File: config.mk
export PLATFORM = ihp-sg13g2
export DESIGN_NAME = mips_pipeline_idex_register_flat
export DESIGN_NICKNAME = d
export VERILOG_FILES = /design/src/rtl/mips_pipeline_idex_register_pkg.sv /design/src/rtl/mips_pipeline_idex_register_if.sv /design/src/rtl/mips_pipeline_idex_register_entry.sv /design/src/rtl/mips_pipeline_idex_register.sv /design/src/flat_wrapper.sv
export SDC_FILE = /design/constraint.sdc
export NUM_CORES = 1
export LEC_CHECK = 0
export ABC_AREA = 1
export BUFFER_PORTS_ARGS = -buffer_cell sg13g2_buf_4
export CAP_MARGIN = 15
export CORE_ASPECT_RATIO = 0.7
export CORE_UTILIZATION = 46
export CTS_CLUSTER_SIZE = 6
export DETAILED_ROUTE_END_ITERATION = 16
export PLACE_DENSITY = 0.69
export SETUP_SLACK_MARGIN = 0.3
export SLEW_MARGIN = 20
export SYNTH_ARGS = -nofsm -noshare
export SYNTH_HDL_FRONTEND = slang
export SYNTH_SLANG_ARGS = --single-unit
File: constraint.sdc
create_clock -name clk -period 1.9 [get_ports clk]
set_input_delay 0.285 -clock clk [delete_from_list [all_inputs] [get_ports clk]]
set_output_delay 0.285 -clock clk [all_outputs]
set_load 0.005 [all_outputs]
File: src/rtl/mips_pipeline_idex_register_pkg.sv
// Shared definitions for the ID/EX pipeline register: MIPS instruction field
// positions, the slot load-select encoding and a field extraction helper.
package mips_pipeline_idex_register_pkg;

    // Architectural MIPS register specifier width and instruction width.
    localparam int MIPS_REG_W   = 5;
    localparam int MIPS_INSTR_W = 32;

    // Least-significant bit of each register specifier inside the instruction.
    localparam int RS_LSB = 21;
    localparam int RT_LSB = 16;
    localparam int RD_LSB = 11;

    // The immediate occupies instr[15:0] and is sign-extended to the word width.
    localparam int IMM_W = 16;

    // Where a slot takes its next payload from.
    //   LOAD_HOLD  : keep its own contents (operands still refreshed)
    //   LOAD_INPUT : capture and decode the incoming decode-stage bundle
    //   LOAD_PEER  : copy the already-decoded contents of the other slot
    typedef enum logic [1:0] {
        LOAD_HOLD  = 2'd0,
        LOAD_INPUT = 2'd1,
        LOAD_PEER  = 2'd2
    } load_sel_e;

    // Pull a 5-bit register specifier out of a 32-bit instruction word.
    function automatic logic [MIPS_REG_W-1:0] instr_field(
        input logic [MIPS_INSTR_W-1:0] instr,
        input int                      lsb
    );
        return instr[lsb +: MIPS_REG_W];
    endfunction

endpackage

File: src/rtl/mips_pipeline_idex_register_if.sv
// Bundle of every flow-controlled signal around the ID/EX register: the
// decode-side handshake and payload, flush, writeback snoop and the
// execute-side handshake and payload. The master drives decode/writeback
// and consumes the execute bundle; the slave is the pipeline register.
interface mips_pipeline_idex_register_if
    import mips_pipeline_idex_register_pkg::*;
#(
    parameter int WORD_W     = 32,
    parameter int REG_ADDR_W = 5,
    parameter int CTRL_W     = 16
);
    // decode side
    logic                  in_valid;
    logic                  in_ready;
    logic [WORD_W-1:0]     in_pc;
    logic [WORD_W-1:0]     in_instr;
    logic [CTRL_W-1:0]     in_control;
    logic [WORD_W-1:0]     in_reg1;
    logic [WORD_W-1:0]     in_reg2;

    // pipeline control and writeback snoop
    logic                  flush;
    logic                  wb_en;
    logic [REG_ADDR_W-1:0] wb_addr;
    logic [WORD_W-1:0]     wb_data;

    // execute side
    logic                  out_valid;
    logic                  out_ready;
    logic [WORD_W-1:0]     out_pc;
    logic [WORD_W-1:0]     out_instr;
    logic [CTRL_W-1:0]     out_control;
    logic [WORD_W-1:0]     out_reg1;
    logic [WORD_W-1:0]     out_reg2;
    logic [WORD_W-1:0]     out_imm;
    logic [REG_ADDR_W-1:0] out_rs;
    logic [REG_ADDR_W-1:0] out_rt;
    logic [REG_ADDR_W-1:0] out_rd;

    modport master (
        output in_valid, in_pc, in_instr, in_control, in_reg1, in_reg2,
        output flush, wb_en, wb_addr, wb_data, out_ready,
        input  in_ready, out_valid, out_pc, out_instr, out_control,
        input  out_reg1, out_reg2, out_imm, out_rs, out_rt, out_rd
    );

    modport slave (
        input  in_valid, in_pc, in_instr, in_control, in_reg1, in_reg2,
        input  flush, wb_en, wb_addr, wb_data, out_ready,
        output in_ready, out_valid, out_pc, out_instr, out_control,
        output out_reg1, out_reg2, out_imm, out_rs, out_rt, out_rd
    );

endinterface

File: src/rtl/mips_pipeline_idex_register_entry.sv
// One ID/EX slot. Selects its next payload (hold / decode input / peer slot),
// decodes register fields and immediate on capture, and overwrites the stored
// operands whenever writeback targets the slot's rs/rt (never register 0).
// The same comparator serves capture bypass, in-place refresh and refresh of
// data moving in from the peer slot, because it always looks at the
// specifiers of whatever payload is about to be stored.
module mips_pipeline_idex_register_entry
    import mips_pipeline_idex_register_pkg::*;
#(
    parameter int WORD_W     = 32,
    parameter int REG_ADDR_W = 5,
    parameter int CTRL_W     = 16
)(
    input  logic                  clk,
    input  logic                  srst,
    input  load_sel_e             i_load_sel,
    input  logic                  i_valid_next,
    // raw decode-stage bundle
    input  logic [WORD_W-1:0]     i_pc,
    input  logic [WORD_W-1:0]     i_instr,
    input  logic [CTRL_W-1:0]     i_control,
    input  logic [WORD_W-1:0]     i_reg1,
    input  logic [WORD_W-1:0]     i_reg2,
    // already-decoded contents of the peer slot
    input  logic [WORD_W-1:0]     i_peer_pc,
    input  logic [WORD_W-1:0]     i_peer_instr,
    input  logic [CTRL_W-1:0]     i_peer_control,
    input  logic [WORD_W-1:0]     i_peer_reg1,
    input  logic [WORD_W-1:0]     i_peer_reg2,
    input  logic [WORD_W-1:0]     i_peer_imm,
    input  logic [REG_ADDR_W-1:0] i_peer_rs,
    input  logic [REG_ADDR_W-1:0] i_peer_rt,
    input  logic [REG_ADDR_W-1:0] i_peer_rd,
    // writeback snoop
    input  logic                  i_wb_en,
    input  logic [REG_ADDR_W-1:0] i_wb_addr,
    input  logic [WORD_W-1:0]     i_wb_data,
    // stored contents
    output logic                  o_valid,
    output logic [WORD_W-1:0]     o_pc,
    output logic [WORD_W-1:0]     o_instr,
    output logic [CTRL_W-1:0]     o_control,
    output logic [WORD_W-1:0]     o_reg1,
    output logic [WORD_W-1:0]     o_reg2,
    output logic [WORD_W-1:0]     o_imm,
    output logic [REG_ADDR_W-1:0] o_rs,
    output logic [REG_ADDR_W-1:0] o_rt,
    output logic [REG_ADDR_W-1:0] o_rd
);

    logic                  r_valid;
    logic [WORD_W-1:0]     r_pc;
    logic [WORD_W-1:0]     r_instr;
    logic [CTRL_W-1:0]     r_control;
    logic [WORD_W-1:0]     r_reg1;
    logic [WORD_W-1:0]     r_reg2;
    logic [WORD_W-1:0]     r_imm;
    logic [REG_ADDR_W-1:0] r_rs;
    logic [REG_ADDR_W-1:0] r_rt;
    logic [REG_ADDR_W-1:0] r_rd;

    // Field decode of the incoming instruction. The word is viewed as 32 bits
    // so narrow datapaths still see the MIPS field positions (upper bits zero);
    // the size cast keeps the LSBs of a 5-bit specifier or zero-extends it.
    logic [MIPS_INSTR_W-1:0] w_in_instr32;
    logic [REG_ADDR_W-1:0]   w_in_rs;
    logic [REG_ADDR_W-1:0]   w_in_rt;
    logic [REG_ADDR_W-1:0]   w_in_rd;
    logic [WORD_W-1:0]       w_in_imm;

    assign w_in_instr32 = MIPS_INSTR_W'(i_instr);
    assign w_in_rs      = REG_ADDR_W'(instr_field(w_in_instr32, RS_LSB));
    assign w_in_rt      = REG_ADDR_W'(instr_field(w_in_instr32, RT_LSB));
    assign w_in_rd      = REG_ADDR_W'(instr_field(w_in_instr32, RD_LSB));
    assign w_in_imm     = WORD_W'($signed(i_instr[IMM_W-1:0]));

    // Payload about to be stored, before the writeback overwrite.
    logic [WORD_W-1:0]     w_src_pc;
    logic [WORD_W-1:0]     w_src_instr;
    logic [CTRL_W-1:0]     w_src_control;
    logic [WORD_W-1:0]     w_src_reg1;
    logic [WORD_W-1:0]     w_src_reg2;
    logic [WORD_W-1:0]     w_src_imm;
    logic [REG_ADDR_W-1:0] w_src_rs;
    logic [REG_ADDR_W-1:0] w_src_rt;
    logic [REG_ADDR_W-1:0] w_src_rd;

    logic                  w_hit1;
    logic                  w_hit2;
    logic [WORD_W-1:0]     w_reg1_next;
    logic [WORD_W-1:0]     w_reg2_next;

    // Load mux followed by the writeback match on the selected specifiers.
    always_comb begin
        w_src_pc      = r_pc;
        w_src_instr   = r_instr;
        w_src_control = r_control;
        w_src_reg1    = r_reg1;
        w_src_reg2    = r_reg2;
        w_src_imm     = r_imm;
        w_src_rs      = r_rs;
        w_src_rt      = r_rt;
        w_src_rd      = r_rd;
        unique case (i_load_sel)
            LOAD_INPUT: begin
                w_src_pc      = i_pc;
                w_src_instr   = i_instr;
                w_src_control = i_control;
                w_src_reg1    = i_reg1;
                w_src_reg2    = i_reg2;
                w_src_imm     = w_in_imm;
                w_src_rs      = w_in_rs;
                w_src_rt      = w_in_rt;
                w_src_rd      = w_in_rd;
            end
            LOAD_PEER: begin
                w_src_pc      = i_peer_pc;
                w_src_instr   = i_peer_instr;
                w_src_control = i_peer_control;
                w_src_reg1    = i_peer_reg1;
                w_src_reg2    = i_peer_reg2;
                w_src_imm     = i_peer_imm;
                w_src_rs      = i_peer_rs;
                w_src_rt      = i_peer_rt;
                w_src_rd      = i_peer_rd;
            end
            default: begin
            end
        endcase

        w_hit1      = i_wb_en && (i_wb_addr != '0) && (i_wb_addr == w_src_rs);
        w_hit2      = i_wb_en && (i_wb_addr != '0) && (i_wb_addr == w_src_rt);
        w_reg1_next = w_hit1 ? i_wb_data : w_src_reg1;
        w_reg2_next = w_hit2 ? i_wb_data : w_src_reg2;
    end

    // Slot storage; everything clears on reset so outputs never show X.
    always_ff @(posedge clk) begin
        if (srst) begin
            r_valid   <= 1'b0;
            r_pc      <= '0;
            r_instr   <= '0;
            r_control <= '0;
            r_reg1    <= '0;
            r_reg2    <= '0;
            r_imm     <= '0;
            r_rs      <= '0;
            r_rt      <= '0;
            r_rd      <= '0;
        end else begin
            r_valid   <= i_valid_next;
            r_pc      <= w_src_pc;
            r_instr   <= w_src_instr;
            r_control <= w_src_control;
            r_reg1    <= w_reg1_next;
            r_reg2    <= w_reg2_next;
            r_imm     <= w_src_imm;
            r_rs      <= w_src_rs;
            r_rt      <= w_src_rt;
            r_rd      <= w_src_rd;
        end
    end

    assign o_valid   = r_valid;
    assign o_pc      = r_pc;
    assign o_instr   = r_instr;
    assign o_control = r_control;
    assign o_reg1    = r_reg1;
    assign o_reg2    = r_reg2;
    assign o_imm     = r_imm;
    assign o_rs      = r_rs;
    assign o_rt      = r_rt;
    assign o_rd      = r_rd;

endmodule

File: src/rtl/mips_pipeline_idex_register.sv
// ID/EX pipeline register. Main slot M always drives execute. With SKID=1 a
// second slot S absorbs one bundle while M is stalled so in_ready can come
// straight from a flop; with SKID=0 in_ready is combinational on out_ready.
module mips_pipeline_idex_register
    import mips_pipeline_idex_register_pkg::*;
#(
    parameter int WORD_W     = 32,
    parameter int REG_ADDR_W = 5,
    parameter int CTRL_W     = 16,
    parameter int SKID       = 1
)(
    input  logic                          clk,
    input  logic                          srst,
    mips_pipeline_idex_register_if.slave  bus
);

    logic      w_in_ready;
    logic      w_accept;
    logic      w_consume;

    load_sel_e w_m_sel;
    logic      w_m_valid_next;
    logic      w_m_valid;

    // Skid slot contents, also the peer source for M.
    logic                  w_s_valid;
    logic [WORD_W-1:0]     w_s_pc;
    logic [WORD_W-1:0]     w_s_instr;
    logic [CTRL_W-1:0]     w_s_control;
    logic [WORD_W-1:0]     w_s_reg1;
    logic [WORD_W-1:0]     w_s_reg2;
    logic [WORD_W-1:0]     w_s_imm;
    logic [REG_ADDR_W-1:0] w_s_rs;
    logic [REG_ADDR_W-1:0] w_s_rt;
    logic [REG_ADDR_W-1:0] w_s_rd;

    assign w_accept      = bus.in_valid & w_in_ready;
    assign w_consume     = w_m_valid & bus.out_ready;
    assign bus.in_ready  = w_in_ready;
    assign bus.out_valid = w_m_valid;

    mips_pipeline_idex_register_entry #(
        .WORD_W     (WORD_W),
        .REG_ADDR_W (REG_ADDR_W),
        .CTRL_W     (CTRL_W)
    ) u_main (
        .clk            (clk),
        .srst           (srst),
        .i_load_sel     (w_m_sel),
        .i_valid_next   (w_m_valid_next),
        .i_pc           (bus.in_pc),
        .i_instr        (bus.in_instr),
        .i_control      (bus.in_control),
        .i_reg1         (bus.in_reg1),
        .i_reg2         (bus.in_reg2),
        .i_peer_pc      (w_s_pc),
        .i_peer_instr   (w_s_instr),
        .i_peer_control (w_s_control),
        .i_peer_reg1    (w_s_reg1),
        .i_peer_reg2    (w_s_reg2),
        .i_peer_imm     (w_s_imm),
        .i_peer_rs      (w_s_rs),
        .i_peer_rt      (w_s_rt),
        .i_peer_rd      (w_s_rd),
        .i_wb_en        (bus.wb_en),
        .i_wb_addr      (bus.wb_addr),
        .i_wb_data      (bus.wb_data),
        .o_valid        (w_m_valid),
        .o_pc           (bus.out_pc),
        .o_instr        (bus.out_instr),
        .o_control      (bus.out_control),
        .o_reg1         (bus.out_reg1),
        .o_reg2         (bus.out_reg2),
        .o_imm          (bus.out_imm),
        .o_rs           (bus.out_rs),
        .o_rt           (bus.out_rt),
        .o_rd           (bus.out_rd)
    );

    generate
        if (SKID != 0) begin : g_skid
            load_sel_e w_s_sel;
            logic      w_s_valid_next;
            logic      r_in_ready;

            // Slot steering: refill M from S first, else from the input;
            // park the input in S only while M is stalled. Flush wins.
            always_comb begin
                w_m_sel        = LOAD_HOLD;
                w_m_valid_next = w_m_valid;
                w_s_sel        = LOAD_HOLD;
                w_s_valid_next = w_s_valid;
                if (bus.flush) begin
                    w_m_valid_next = 1'b0;
                    w_s_valid_next = 1'b0;
                end else if (!w_m_valid || w_consume) begin
                    if (w_s_valid) begin
                        // in_ready is low whenever S is full, so no accept here
                        w_m_sel        = LOAD_PEER;
                        w_m_valid_next = 1'b1;
                        w_s_valid_next = 1'b0;
                    end else begin
                        w_m_valid_next = w_accept;
                        if (w_accept) begin
                            w_m_sel = LOAD_INPUT;
                        end
                    end
                end else if (w_accept) begin
                    w_s_sel        = LOAD_INPUT;
                    w_s_valid_next = 1'b1;
                end
            end

            // Registered ready: open exactly when S will be empty next cycle.
            always_ff @(posedge clk) begin
                if (srst) begin
                    r_in_ready <= 1'b0;
                end else begin
                    r_in_ready <= ~w_s_valid_next;
                end
            end

            assign w_in_ready = r_in_ready;

            mips_pipeline_idex_register_entry #(
                .WORD_W     (WORD_W),
                .REG_ADDR_W (REG_ADDR_W),
                .CTRL_W     (CTRL_W)
            ) u_skid (
                .clk            (clk),
                .srst           (srst),
                .i_load_sel     (w_s_sel),
                .i_valid_next   (w_s_valid_next),
                .i_pc           (bus.in_pc),
                .i_instr        (bus.in_instr),
                .i_control      (bus.in_control),
                .i_reg1         (bus.in_reg1),
                .i_reg2         (bus.in_reg2),
                .i_peer_pc      ('0),
                .i_peer_instr   ('0),
                .i_peer_control ('0),
                .i_peer_reg1    ('0),
                .i_peer_reg2    ('0),
                .i_peer_imm     ('0),
                .i_peer_rs      ('0),
                .i_peer_rt      ('0),
                .i_peer_rd      ('0),
                .i_wb_en        (bus.wb_en),
                .i_wb_addr      (bus.wb_addr),
                .i_wb_data      (bus.wb_data),
                .o_valid        (w_s_valid),
                .o_pc           (w_s_pc),
                .o_instr        (w_s_instr),
                .o_control      (w_s_control),
                .o_reg1         (w_s_reg1),
                .o_reg2         (w_s_reg2),
                .o_imm          (w_s_imm),
                .o_rs           (w_s_rs),
                .o_rt           (w_s_rt),
                .o_rd           (w_s_rd)
            );
        end else begin : g_single
            logic r_started;

            // Keeps in_ready low through reset and the first cycle after it.
            always_ff @(posedge clk) begin
                if (srst) begin
                    r_started <= 1'b0;
                end else begin
                    r_started <= 1'b1;
                end
            end

            assign w_in_ready = r_started & (~w_m_valid | bus.out_ready);

            // Single slot: capture on accept, empty on consume, flush wins.
            always_comb begin
                w_m_sel        = LOAD_HOLD;
                w_m_valid_next = w_m_valid;
                if (bus.flush) begin
                    w_m_valid_next = 1'b0;
                end else if (w_accept) begin
                    w_m_sel        = LOAD_INPUT;
                    w_m_valid_next = 1'b1;
                end else if (w_consume) begin
                    w_m_valid_next = 1'b0;
                end
            end

            assign w_s_valid   = 1'b0;
            assign w_s_pc      = '0;
            assign w_s_instr   = '0;
            assign w_s_control = '0;
            assign w_s_reg1    = '0;
            assign w_s_reg2    = '0;
            assign w_s_imm     = '0;
            assign w_s_rs      = '0;
            assign w_s_rt      = '0;
            assign w_s_rd      = '0;
        end
    endgenerate

endmodule
File: src/flat_wrapper.sv
// flat-port wrapper written by rule: the top's interface ports become plain ports
module mips_pipeline_idex_register_flat import mips_pipeline_idex_register_pkg::*;
#(
    parameter int WORD_W     = 32,
    parameter int REG_ADDR_W = 5,
    parameter int CTRL_W     = 16,
    parameter int SKID       = 1
)
  (clk, srst, bus_in_valid, bus_in_pc, bus_in_instr, bus_in_control, bus_in_reg1, bus_in_reg2, bus_flush, bus_wb_en, bus_wb_addr, bus_wb_data, bus_out_ready, bus_in_ready, bus_out_valid, bus_out_pc, bus_out_instr, bus_out_control, bus_out_reg1, bus_out_reg2, bus_out_imm, bus_out_rs, bus_out_rt, bus_out_rd);
  mips_pipeline_idex_register_if #(.WORD_W(WORD_W), .REG_ADDR_W(REG_ADDR_W), .CTRL_W(CTRL_W)) bus_i ();
  input  logic clk;
  input  logic srst;
  input wire logic [$bits(bus_i.in_valid)-1:0] bus_in_valid;
  input wire logic [$bits(bus_i.in_pc)-1:0] bus_in_pc;
  input wire logic [$bits(bus_i.in_instr)-1:0] bus_in_instr;
  input wire logic [$bits(bus_i.in_control)-1:0] bus_in_control;
  input wire logic [$bits(bus_i.in_reg1)-1:0] bus_in_reg1;
  input wire logic [$bits(bus_i.in_reg2)-1:0] bus_in_reg2;
  input wire logic [$bits(bus_i.flush)-1:0] bus_flush;
  input wire logic [$bits(bus_i.wb_en)-1:0] bus_wb_en;
  input wire logic [$bits(bus_i.wb_addr)-1:0] bus_wb_addr;
  input wire logic [$bits(bus_i.wb_data)-1:0] bus_wb_data;
  input wire logic [$bits(bus_i.out_ready)-1:0] bus_out_ready;
  output wire logic [$bits(bus_i.in_ready)-1:0] bus_in_ready;
  output wire logic [$bits(bus_i.out_valid)-1:0] bus_out_valid;
  output wire logic [$bits(bus_i.out_pc)-1:0] bus_out_pc;
  output wire logic [$bits(bus_i.out_instr)-1:0] bus_out_instr;
  output wire logic [$bits(bus_i.out_control)-1:0] bus_out_control;
  output wire logic [$bits(bus_i.out_reg1)-1:0] bus_out_reg1;
  output wire logic [$bits(bus_i.out_reg2)-1:0] bus_out_reg2;
  output wire logic [$bits(bus_i.out_imm)-1:0] bus_out_imm;
  output wire logic [$bits(bus_i.out_rs)-1:0] bus_out_rs;
  output wire logic [$bits(bus_i.out_rt)-1:0] bus_out_rt;
  output wire logic [$bits(bus_i.out_rd)-1:0] bus_out_rd;
  assign bus_i.in_valid = bus_in_valid;
  assign bus_i.in_pc = bus_in_pc;
  assign bus_i.in_instr = bus_in_instr;
  assign bus_i.in_control = bus_in_control;
  assign bus_i.in_reg1 = bus_in_reg1;
  assign bus_i.in_reg2 = bus_in_reg2;
  assign bus_i.flush = bus_flush;
  assign bus_i.wb_en = bus_wb_en;
  assign bus_i.wb_addr = bus_wb_addr;
  assign bus_i.wb_data = bus_wb_data;
  assign bus_i.out_ready = bus_out_ready;
  assign bus_in_ready = bus_i.in_ready;
  assign bus_out_valid = bus_i.out_valid;
  assign bus_out_pc = bus_i.out_pc;
  assign bus_out_instr = bus_i.out_instr;
  assign bus_out_control = bus_i.out_control;
  assign bus_out_reg1 = bus_i.out_reg1;
  assign bus_out_reg2 = bus_i.out_reg2;
  assign bus_out_imm = bus_i.out_imm;
  assign bus_out_rs = bus_i.out_rs;
  assign bus_out_rt = bus_i.out_rt;
  assign bus_out_rd = bus_i.out_rd;
  mips_pipeline_idex_register #(.WORD_W(WORD_W), .REG_ADDR_W(REG_ADDR_W), .CTRL_W(CTRL_W), .SKID(SKID)) u_core (.clk(clk), .srst(srst), .bus(bus_i));
endmodule
==> results of run 1 <==
==> final timing paths <==
| path | to | slack (ns) | cells past startpoint |
|---|---|---|---|
| setup reg to reg | u_core.u_main.o_rt[1] | 0.20 | 18 |
| hold / removal | u_core.g_skid.u_skid.o_instr[22] | 0.17 | 2 |
| setup / recovery | u_core.u_main.o_rt[1] | 0.20 | 18 |
| hold reg to reg | u_core.g_skid.u_skid.o_instr[0] | 0.29 | 2 |
==> where the power goes <==
group	internal, W	switching [W]
clock	0.00496	0.00225
combinational	0.000698	0.000705
sequential	0.00911	0.0000820
total	0.0148	0.00304
==> per-layer routing <==
layer,up-vias,routed length [um]
Metal1,8934,-
Metal2,7766,43200
Metal3,452,36200
Metal4,11,2720
Metal5,-,53
==> sequential cells by signal, indices dropped and copies added, names as in the netlist <==
name	flops
u_core.bus.in_ready	1
u_core.g_skid.u_skid.o_control	16
u_core.g_skid.u_skid.o_instr	32
u_core.g_skid.u_skid.o_pc	32
u_core.g_skid.u_skid.o_reg1	32
u_core.g_skid.u_skid.o_reg2	32
u_core.g_skid.u_skid.o_rs	5
u_core.g_skid.u_skid.o_rt	5
u_core.g_skid.u_skid.o_valid	1
u_core.u_main.o_control	16
u_core.u_main.o_instr	32
u_core.u_main.o_pc	32
u_core.u_main.o_reg1	32
u_core.u_main.o_reg2	32
u_core.u_main.o_rs	5
u_core.u_main.o_rt	5
u_core.u_main.o_valid	1
==> placed cells by master (no fill, tap or decap), types with 40 or more instances in the layout <==
master      n
buf_4     390
tiehi     311
dfrbpq_1  308
o21ai_1   302
a21oi_1   271
buf_1     226
inv_1     187
nand2_2   169
nand3_1   168
nand2_1   159
buf_16    101
nor2_1     94
nor2_2     59
buf_2      58
buf_8      56
and2_1     50
a21o_1     47
a21oi_2    40
==> stage by stage <==
step / std cells / cell area, um^2 / setup WS, ns / total power [W]
after floorplan: 2483 / 33800 / 0.407 / 0.00978
after global placement: 2947 / 39800 / 0.0426 / 0.0105
after detailed placement: 2949 / 39800 / -0.0142 / 0.0105
after CTS: 3059 / 43400 / 0.284 / 0.0177
after global routing: 3091 / 46100 / 0.0833 / 0.0182
final: 3091 / 46100 / 0.195 / 0.0178
==> kinds of logic (layout without fill, tap and decap cells) <==
logic type             Yosys count  after routing  share of synthesized area
buffers and inverters          415           1023                      0.109
AND/OR/NAND/NOR                775            775                      0.207
other                            1            311                   0.000230
XOR/XNOR                        11             11                    0.00506
AO/OA/AOI/OAI                  660            660                      0.195
flip-flops                     311            311                      0.483
==> final cells by class <==
type	instances	area [um^2]
clock inverters	1	5.44
clock buffers	65	2950
tie cells	311	2260
fillers	3185	21200
multi-input cells	1446	13800
flip-flops and latches	311	15200
repair buffers	766	10800
inverters	191	1070
==> critical path: stages (launching register included) <==
cell and delay, ns:
dfrbpq_2 0.24, buf_8 0.10, buf_1 0.07, buf_1 0.08, nand4_1 0.12, nand3_1 0.09
buf_1 0.08, buf_1 0.06, buf_1 0.07, buf_1 0.06, buf_1 0.07, buf_2 0.07
buf_2 0.07, buf_1 0.07, buf_1 0.07, buf_1 0.06, buf_1 0.07, buf_1 0.07
and2_1 0.08
==> timing repair <==
item                                   4_1_cts  5_1_grt
resized for setup                           43      376
setup buffers                               44       32
setup endpoints to repair                  221      222
pin swaps                                   29       75
endpoints found under the hold margin        0        0
==> impl_metrics.py, run 1 <==
metrics = {
    "power_and_ir_drop": {
        "vdd_drop_max_uv": 8810,
        "powerDensity_nw_per_um2": 386,
        "leakage_nw": 1730,
    },
    "synthesis": {
        "ys_ff_latch": 311,
        "yosysWarningCount": 1,
        "syn_area_per_cell_um2": 14.5,
        "syn_inst": 2173,
        "netlist.area_leader.share": 0.483,
        "ys_seq_area_frac": 0.483,
        "syn_area_um2": 31500,
        "synth_area_leader_cell": "dfrbpq_1",
        "yosysMostFrequentCell": "dfrbpq_1",
        "synthDistinctLibCells": 27,
        "ys_top_cells_by_count": "dfrbpq_1 (311), a21oi_1 (310), o21ai_1 (302), nand2_1 (281), inv_1 (186)",
        "synth_flop_cell": "dfrbpq_1",
        "synthTopCellsByArea": "dfrbpq_1 (48%), a21oi_1 (8.9%), o21ai_1 (8.7%), nand2_1 (6.5%), nand3_1 (4.8%)",
    },
    "place": {
        "portBuffers": 379,
        "gp_congestion": 0.549,
        "hpwl_um": 64200,
    },
    "clock_tree": {
        "clk_path_buf_depth": 3,
        "htree_levels": 3,
        "postCtsHoldBufs": 0,
        "cts.sinks": 311,
        "clkTransAtPathRegs_ns": 0.02,
        "cts-buffers-inserted": 61,
        "clock-root-buffer": "buf_16",
        "clkLatencyLatePin_ns": 0.29,
        "cts_tree": "done",
    },
    "sta": {
        "min_period_ns": 1.70,
        "clock_skew_ns": 0.0131,
        "rsz0062_at_grt": "true",
        "setup_viol": 0,
        "slew_viol_final": 0,
        "max_slew_margin": 0.893,
        "fanout_violations": 0,
        "timing.hold.ws_ns": 0.173,
        "setup_tns_ns": 0,
        "fin_crit_sh": 0.897,
        "fmax_mhz": 587,
        "tightest_slew_ns": 0.269,
        "hold_violations": 0,
    },
    "worst_hold_path": {
        "hold_path_class": "in -> reg",
        "min_from": "srst",
    },
    "route": {
        "drt-initial-drc-count": 911,
        "postRouteAntennaNets": 0,
        "routed_via_density": 5.55,
        "vias": 17163,
        "drt_wl_total_um": 82200,
        "drtPass1Iterations": 5,
        "drc": 0,
        "wl_per_cell_um": 26.6,
    },
    "grt": {
        "grt.total_usage": 0.115,
        "grt_start_max_net_pins": 9,
        "grtUsagemetal2": 0.275,
        "gr-usage-metal4": 0.00311,
        "grt_busiest_layer": "Metal2",
        "antenna_found_initial": 0,
        "grt_util_metal3": 0.189,
        "grt_overflow": 0,
        "grt_pass1_wl_um": 121000,
        "grt_pass1_vias": 17432,
    },
    "critical_path": {
        "start_kind": "register",
        "criticalPathCategory": "reg -> reg",
        "endpoint_kind": "register",
        "worstReg2RegStart": "u_core.g_skid.u_skid.o_valid",
        "cp.required_ns": 2.07,
        "critPathMaxFanout": 4,
        "crit_start": "u_core.g_skid.u_skid.o_valid",
        "cp.arrival_ns": 1.87,
    },
    "die": {
        "rows": 57,
        "tap_cells": 0,
        "dieArea_um2": 88400,
        "pin_count": 380,
        "die_y_um": 254,
        "start_util": 0.468,
        "die_w_um": 348,
        "core_region_area_um2": 67300,
    },
    "cells_and_area": {
        "antenna_cells": 0,
        "area_growth_pct": 46.2,
        "drive_gt1_frac": 0.297,
        "fin_util": 0.685,
        "nNetsFinal": 3275,
    },
    "run_status": {
        "status": "finished, final reports clean",
    },
    "run": {
        "cap_violations": 0,
    },
}
No activity file was read; power rests on OpenSTA's default activity.
==> inputs of run 2 (changes only) <==
Settings changed: ABC_AREA 1 to 0, PLACE_DENSITY 0.69 to 0.7.
==> run 2 against run 1 <==
Against the previous run:
- largest cell class unchanged
- highest routed layer unchanged
- final area decreased by 8.2%
- synthesized cell count shrank 12%
- non-clock buffer count is 93 lower
- critical endpoint is now u_core.u_main.o_rt[4]
- fmax is 9.7% lower
- clock power is essentially flat
- cell count down 10%
- count of clock-buffer cells in the layout did not move
- wire length fell by 8.4%
- via count fell by 11%
==> impl_metrics.py, run 2 <==
metrics = {
    "clock_tree": {
        "clkTransAtPathRegs_ns": 0.02,
        "postCtsHoldBufs": 0,
        "clk_path_buf_depth": 3,
        "htree_levels": 3,
        "clock-root-buffer": "buf_16",
        "cts-buffers-inserted": 61,
        "cts_tree": "done",
        "clkLatencyLatePin_ns": 0.28,
        "cts.sinks": 311,
    },
    "grt": {
        "grt_start_max_net_pins": 9,
        "grt_pass1_wl_um": 113000,
        "antenna_found_initial": 0,
        "grt_overflow": 0,
        "grt_pass1_vias": 15699,
        "grt.total_usage": 0.113,
    },
    "sta": {
        "min_period_ns": 1.89,
        "timing.hold.ws_ns": 0.179,
        "clock_skew_ns": 0.00651,
        "fin_crit_sh": 0.994,
        "tightest_slew_ns": 0.298,
        "setup_tns_ns": 0,
        "rsz0062_at_grt": "true",
        "fanout_violations": 0,
        "max_slew_margin": 0.881,
        "setup_viol": 0,
        "fmax_mhz": 530,
        "slew_viol_final": 0,
        "hold_violations": 0,
    },
    "run_status": {
        "status": "finished, final reports clean",
    },
    "power_and_ir_drop": {
        "vdd_drop_max_uv": 9250,
        "pwr-share-seq": 0.526,
        "switching_power_w": 0.00279,
        "comb_power_share": 0.060,
        "p_int_w": 0.0145,
        "powerDensity_nw_per_um2": 409,
        "leakage_nw": 1730,
        "p_sw_frac": 0.161,
        "clkPwrFrac": 0.414,
        "totalPowerFinal_w": 0.0173,
    },
    "route": {
        "drt_wl_total_um": 75300,
        "drtPass1Iterations": 5,
        "vias": 15331,
        "wl_per_cell_um": 27.2,
        "drt-initial-drc-count": 988,
        "routed_via_density": 5.53,
        "postRouteAntennaNets": 0,
        "drc": 0,
    },
    "critical_path": {
        "crit_family": "buffers and inverters",
        "slowest_stage": "or3_2",
        "cp.required_ns": 2.06,
        "cpMostUsedCell": "buf_1",
        "start_kind": "register",
        "cp_slowest_stage_delay_ns": 0.22,
        "endpoint_kind": "register",
        "critPathBufInv": 14,
        "cp.arrival_ns": 2.05,
        "critPathMaxFanout": 4,
        "crit_chain": "nor2b_2 > or3_2 > buf_8 > a221oi_1 > buf_1 > buf_1 > buf_2 > buf_1 > buf_1 > buf_1 > buf_1 > buf_1 > buf_1 > buf_2 > buf_2 > buf_2 > buf_2 > nor2_1",
        "criticalPathCategory": "reg -> reg",
    },
    "die": {
        "die_y_um": 250,
        "die_w_um": 342,
        "rows": 56,
        "start_util": 0.467,
        "core_region_area_um2": 64800,
        "pin_count": 380,
        "tap_cells": 0,
        "dieArea_um2": 85300,
    },
    "synthesis": {
        "syn_area_per_cell_um2": 15.8,
        "synthDistinctLibCells": 32,
        "synth_area_leader_cell": "dfrbpq_1",
        "ys_top_cells_by_count": "dfrbpq_1 (311), inv_1 (290), a21oi_1 (289), nand2_1 (288), buf_1 (159)",
        "netlist.area_leader.share": 0.503,
        "syn_inst": 1922,
        "yosysMostFrequentCell": "dfrbpq_1",
        "synth_flop_cell": "dfrbpq_1",
        "synthTopCellsByArea": "dfrbpq_1 (50%), a21oi_1 (8.7%), mux2_1 (8.1%), a221oi_1 (7.4%), nand2_1 (6.9%)",
        "syn_area_um2": 30300,
        "ys_seq_area_frac": 0.503,
        "yosysWarningCount": 1,
        "ys_ff_latch": 311,
    },
    "cells_and_area": {
        "drive_gt1_frac": 0.201,
        "layout_commonest_cell": "buf_4",
        "area_growth_pct": 39.7,
        "antenna_cells": 0,
        "nNetsFinal": 2954,
        "final_cell_mix": "buf_4 (394), tiehi (311), dfrbpq_1 (308)",
    },
    "run": {
        "cap_violations": 0,
    },
    "place": {
        "portBuffers": 379,
        "hpwl_um": 60100,
        "gp_congestion": 0.551,
    },
    "worst_hold_path": {
        "hold_path_class": "in -> reg",
    },
}
run 2: cell types whose count changed in the layout (fill, tap and decap cells not counted), moves of 34 or more:
cell / change
a21o_1: -47
a21oi_2: -39
a221oi_1: +154
and2_1: -50
buf_8: -35
inv_1: +104
mux2_1: +136
nand2_1: +129
nand2_2: -169
nand3_1: -167
nor2_1: +61
nor2_2: -59
nor2b_1: +34
o21ai_1: -299
run 2: per-layer routing:
metal / wire [um] / track usage / vias up
Metal1: - / - / 7959
Metal2: 39000 / 0.271 / 6963
Metal3: 34000 / 0.185 / 400
Metal4: 2140 / 0.00402 / 9
Metal5: 77 / 0 / -
run 2: cell type report:
type	instances	area (um^2)
Clock buffer	65	2950
Clock inverter	1	5.44
Fill cell	3176	22500
Inverter	291	1590
Multi-Input combinational cell	1118	11600
Sequential cell	311	15200
Tie cell	311	2260
Timing Repair Buffer	673	8640
run 2: final timing paths:
check                                     startpoint                                 end  slack, ns  cells past startpoint
setup / recovery               u_core.u_main.o_valid               u_core.u_main.o_rt[4]       0.01                     18
hold / removal                    bus_in_control[13]  u_core.g_skid.u_skid.o_control[13]       0.18                      3
setup reg to reg               u_core.u_main.o_valid               u_core.u_main.o_rt[4]       0.01                     18
hold reg to reg   u_core.g_skid.u_skid.o_control[13]  u_core.g_skid.u_skid.o_control[13]       0.29                      2
run 2: worst register-to-register path, stage by stage (launching register included):
cell      delay (ns)
dfrbpq_2        0.18
nor2b_2         0.09
or3_2           0.22
buf_8           0.10
a221oi_1        0.22
buf_1           0.12
buf_1           0.07
buf_2           0.07
buf_1           0.06
buf_1           0.07
buf_1           0.06
buf_1           0.07
buf_1           0.07
buf_1           0.07
buf_2           0.07
buf_2           0.07
buf_2           0.07
buf_2           0.07
nor2_1          0.03
run 2: power by group through the flow:
| stage | Sequential (W) | Clock [W] | Combinational (W) |
|---|---|---|---|
| after global placement | 0.00918 | 0 | 0.000961 |
| after global routing | 0.00912 | 0.00749 | 0.00113 |
| final | 0.00911 | 0.00718 | 0.00103 |
| after floorplan | 0.00916 | 0 | 0.000425 |
| after CTS | 0.00911 | 0.00722 | 0.00100 |
| after detailed placement | 0.00918 | 0 | 0.000975 |
run 2: timing repair:
item	in CTS	in global routing
setup buffers	25	17
pin swaps	15	18
resized for setup	51	61
endpoints found under the setup margin	253	233
run 2: stage by stage:
step | utilization | area (um^2) | worst slack (ns) | instances
2_1_floorplan | - | 32500 | 0.312 | 2232
3_3_place_gp | 0.591 | 38300 | -0.0248 | 2662
3_5_place_dp | 0.591 | 38300 | -0.143 | 2662
4_1_cts | 0.644 | 41800 | 0.155 | 2753
5_1_grt | 0.653 | 42300 | -0.0462 | 2770
6_report | 0.653 | 42300 | 0.0114 | 2770
run 2: cell families (layout without fill, tap and decap cells):
family | Yosys count | count (layout) | share of synthesized area
xor gates and xnor gates | 20 | 20 | 0.00958
AOI/OAI and AO/OA | 447 | 447 | 0.162
DFF | 311 | 311 | 0.503
other | 1 | 311 | 0.000240
and+or+nand+nor | 515 | 515 | 0.130
buffers and inverters | 492 | 1030 | 0.114
muxes | 136 | 136 | 0.0814
==> inputs of run 3 (changes only) <==
--- a/config.mk
+++ b/config.mk
@@ -11,6 +11,7 @@
 export CORE_ASPECT_RATIO = 0.7
-export CORE_UTILIZATION = 46
+export CORE_UTILIZATION = 56
+export CTS_CLUSTER_DIAMETER = 30
 export CTS_CLUSTER_SIZE = 6
 export DETAILED_ROUTE_END_ITERATION = 16
-export PLACE_DENSITY = 0.7
+export PLACE_DENSITY = 0.83
 export SETUP_SLACK_MARGIN = 0.3
==> constraint.sdc (replaced) <==
create_clock -name clk -period 1.9 [get_ports clk]
set_input_delay 0.38 -clock clk [delete_from_list [all_inputs] [get_ports clk]]
set_output_delay 0.38 -clock clk [all_outputs]
set_load 0.005 [all_outputs]
==> run 3 against run 2 <==
Against the previous run:
- the flow now finishes with violations (max-fanout violations)
- critical path depth decreased by 8
- combinational power barely moved
- fmax increased by 4.5%
- wire length rose by 6.7%
- flip-flop and latch count unchanged
- cell count grew 3.1%
- sequential share of layout area shrank 1.7 points
- die area shrank 16%
- non-clock buffer count increased by 1
- count of clock-buffer cells in the layout increased by 49
==> impl_metrics.py, run 3 (synthesized netlist as in run 2, its figures left out) <==
metrics = {
    "grt": {
        "grt_start_max_net_pins": 17,
        "grt_pass1_vias": 16635,
        "grt_pass1_wl_um": 122000,
        "grt.total_usage": 0.143,
        "antenna_found_initial": 0,
        "grt_overflow": 0,
    },
    "route": {
        "drtPass1Iterations": 5,
        "drt_wl_total_um": 80300,
        "drc": 0,
        "drt-initial-drc-count": 1470,
        "routed_via_density": 5.84,
        "postRouteAntennaNets": 0,
        "vias": 16666,
        "wl_per_cell_um": 28.1,
    },
    "place": {
        "gp_congestion": 0.570,
        "hpwl_um": 59000,
        "portBuffers": 379,
        "placedCellCount": 2682,
    },
    "die": {
        "die_y_um": 230,
        "rows": 51,
        "dieArea_um2": 71900,
        "pin_count": 380,
        "core_region_area_um2": 53500,
        "die_w_um": 313,
        "start_util": 0.566,
        "tap_cells": 0,
    },
    "cells_and_area": {
        "fillerInstances": 1779,
        "antenna_cells": 0,
        "final_cell_mix": "buf_4 (401), tiehi (311), dfrbpq_1 (308)",
        "layout_commonest_cell": "buf_4",
        "area_growth_pct": 46.6,
        "nNetsFinal": 2991,
        "instances_no_fill": 2856,
        "drive_gt1_frac": 0.221,
    },
    "critical_path": {
        "criticalPathCategory": "reg -> reg",
        "start_kind": "register",
        "cp.required_ns": 2.09,
        "r2r_slack_ns": 0.09,
        "endpoint_kind": "register",
        "cp.arrival_ns": 2.00,
        "critPathMaxFanout": 6,
    },
    "power_and_ir_drop": {
        "vdd_drop_max_uv": 17000,
        "p_int_w": 0.0177,
        "p_sw_frac": 0.168,
        "powerDensity_nw_per_um2": 479,
        "clkPwrFrac": 0.522,
        "comb_power_share": 0.050,
        "leakage_nw": 1020,
        "switching_power_w": 0.00358,
        "pwr-share-seq": 0.428,
    },
    "run": {
        "cap_violations": 0,
    },
    "sta": {
        "setup_tns_ns": 0,
        "tightest_slew_ns": 0.312,
        "max_slew_margin": 0.876,
        "fanout_violations": 1,
        "fin_crit_sh": 0.951,
        "setup_viol": 0,
        "rsz0062_at_grt": "true",
        "hold_violations": 0,
        "slew_viol_final": 0,
        "min_period_ns": 1.81,
        "fmax_mhz": 553,
        "clock_skew_ns": 0.00768,
    },
    "clock_tree": {
        "clkTransAtPathRegs_ns": 0.02,
        "cts_tree": "done",
        "cts.sinks": 311,
        "htree_levels": 4,
        "clock-root-buffer": "buf_16",
        "cts-buffers-inserted": 97,
        "clkLatencyLatePin_ns": 0.31,
        "clk_path_buf_depth": 3,
    },
    "run_status": {
        "status": "complete, but fails checks",
        "violations": "max-fanout violations",
    },
    "worst_hold_path": {
        "hold_path_class": "in -> reg",
    },
}
## run 3: cell types whose count changed in the layout (fill, tap and decap cells not counted), moves of 4 or more
cell    previous run  this run
buf_16            77       109
buf_2             53        49
buf_4            394       401
buf_8             21        33
inv_1            291       303
inv_2              1        18
inv_4              0         7
## run 3: final cells by class
| class | count | area (um^2) | share of cell area |
|---|---|---|---|
| Sequential cell | 311 | 15200 | 0.343 |
| Multi-Input combinational cell | 1118 | 11700 | 0.262 |
| Timing Repair Buffer | 674 | 8610 | 0.194 |
| Clock buffer | 114 | 4800 | 0.108 |
| Tie cell | 311 | 2260 | 0.0508 |
| Inverter | 291 | 1590 | 0.0358 |
| Clock inverter | 37 | 267 | 0.00601 |
## run 3: path summary, 6_finish.rpt
path | start | end | depth (start not counted)
worst min-delay path | bus_in_instr[26] | u_core.g_skid.u_skid.o_instr[26] | 3
worst max-delay path | u_core.bus.in_ready | u_core.u_main.o_reg1[12] | 10
worst min register to register | u_core.g_skid.u_skid.o_control[6] | u_core.g_skid.u_skid.o_control[6] | 2
worst max register to register | u_core.bus.in_ready | u_core.u_main.o_reg1[12] | 10
## run 3: power by group through the flow
stage,clock [W],sequential (W),combinational [W]
floorplan,0,0.00916,0.000434
global placement,0,0.00917,0.000958
detailed placement,0,0.00918,0.000977
CTS,0.0111,0.00912,0.00101
global route,0.0115,0.00912,0.00114
finish,0.0111,0.00912,0.00105
## run 3: worst max-delay path, cell delays in order, from the launching register on
cell and delay, ns:
dfrbpq_2 0.22, a21oi_2 0.08, or3_1 0.18, buf_2 0.10, a221oi_1 0.25, xnor2_1 0.14, nor4_2 0.18, nand3b_1 0.16
buf_8 0.14, buf_4 0.10, mux2_1 0.13
## run 3: timing repair
item | in CTS | in global routing
cloned | 0 | 0
endpoints found under the hold margin | 0 | 0
pin swaps | 12 | 16
setup endpoints to repair | 183 | 209
hold buffers | 0 | 0
setup buffers | 11 | 12
gates resized for setup | 61 | 38
## run 3: stage by stage
step,setup slack [ns],hold slack [ns],area (um^2),util,power [W]
after floorplan,0.231,0.277,32800,-,0.00959
after global placement,-0.0442,0.283,38500,0.720,0.0101
after detailed placement,-0.148,0.289,38500,0.720,0.0102
after CTS,0.123,0.182,44100,0.825,0.0212
after global routing,-0.0162,0.192,44400,0.830,0.0217
final,0.0931,0.241,44400,0.830,0.0213
## run 3: per-layer routing
metal	share of wire	global-route usage	routed length, um	vias up
Metal1	-	-	-	8092
Metal2	0.52	0.367	41700	7700
Metal3	0.42	0.214	33400	862
Metal4	0.064	0.0102	5110	12
Metal5	0.0018	0.000714	148	-
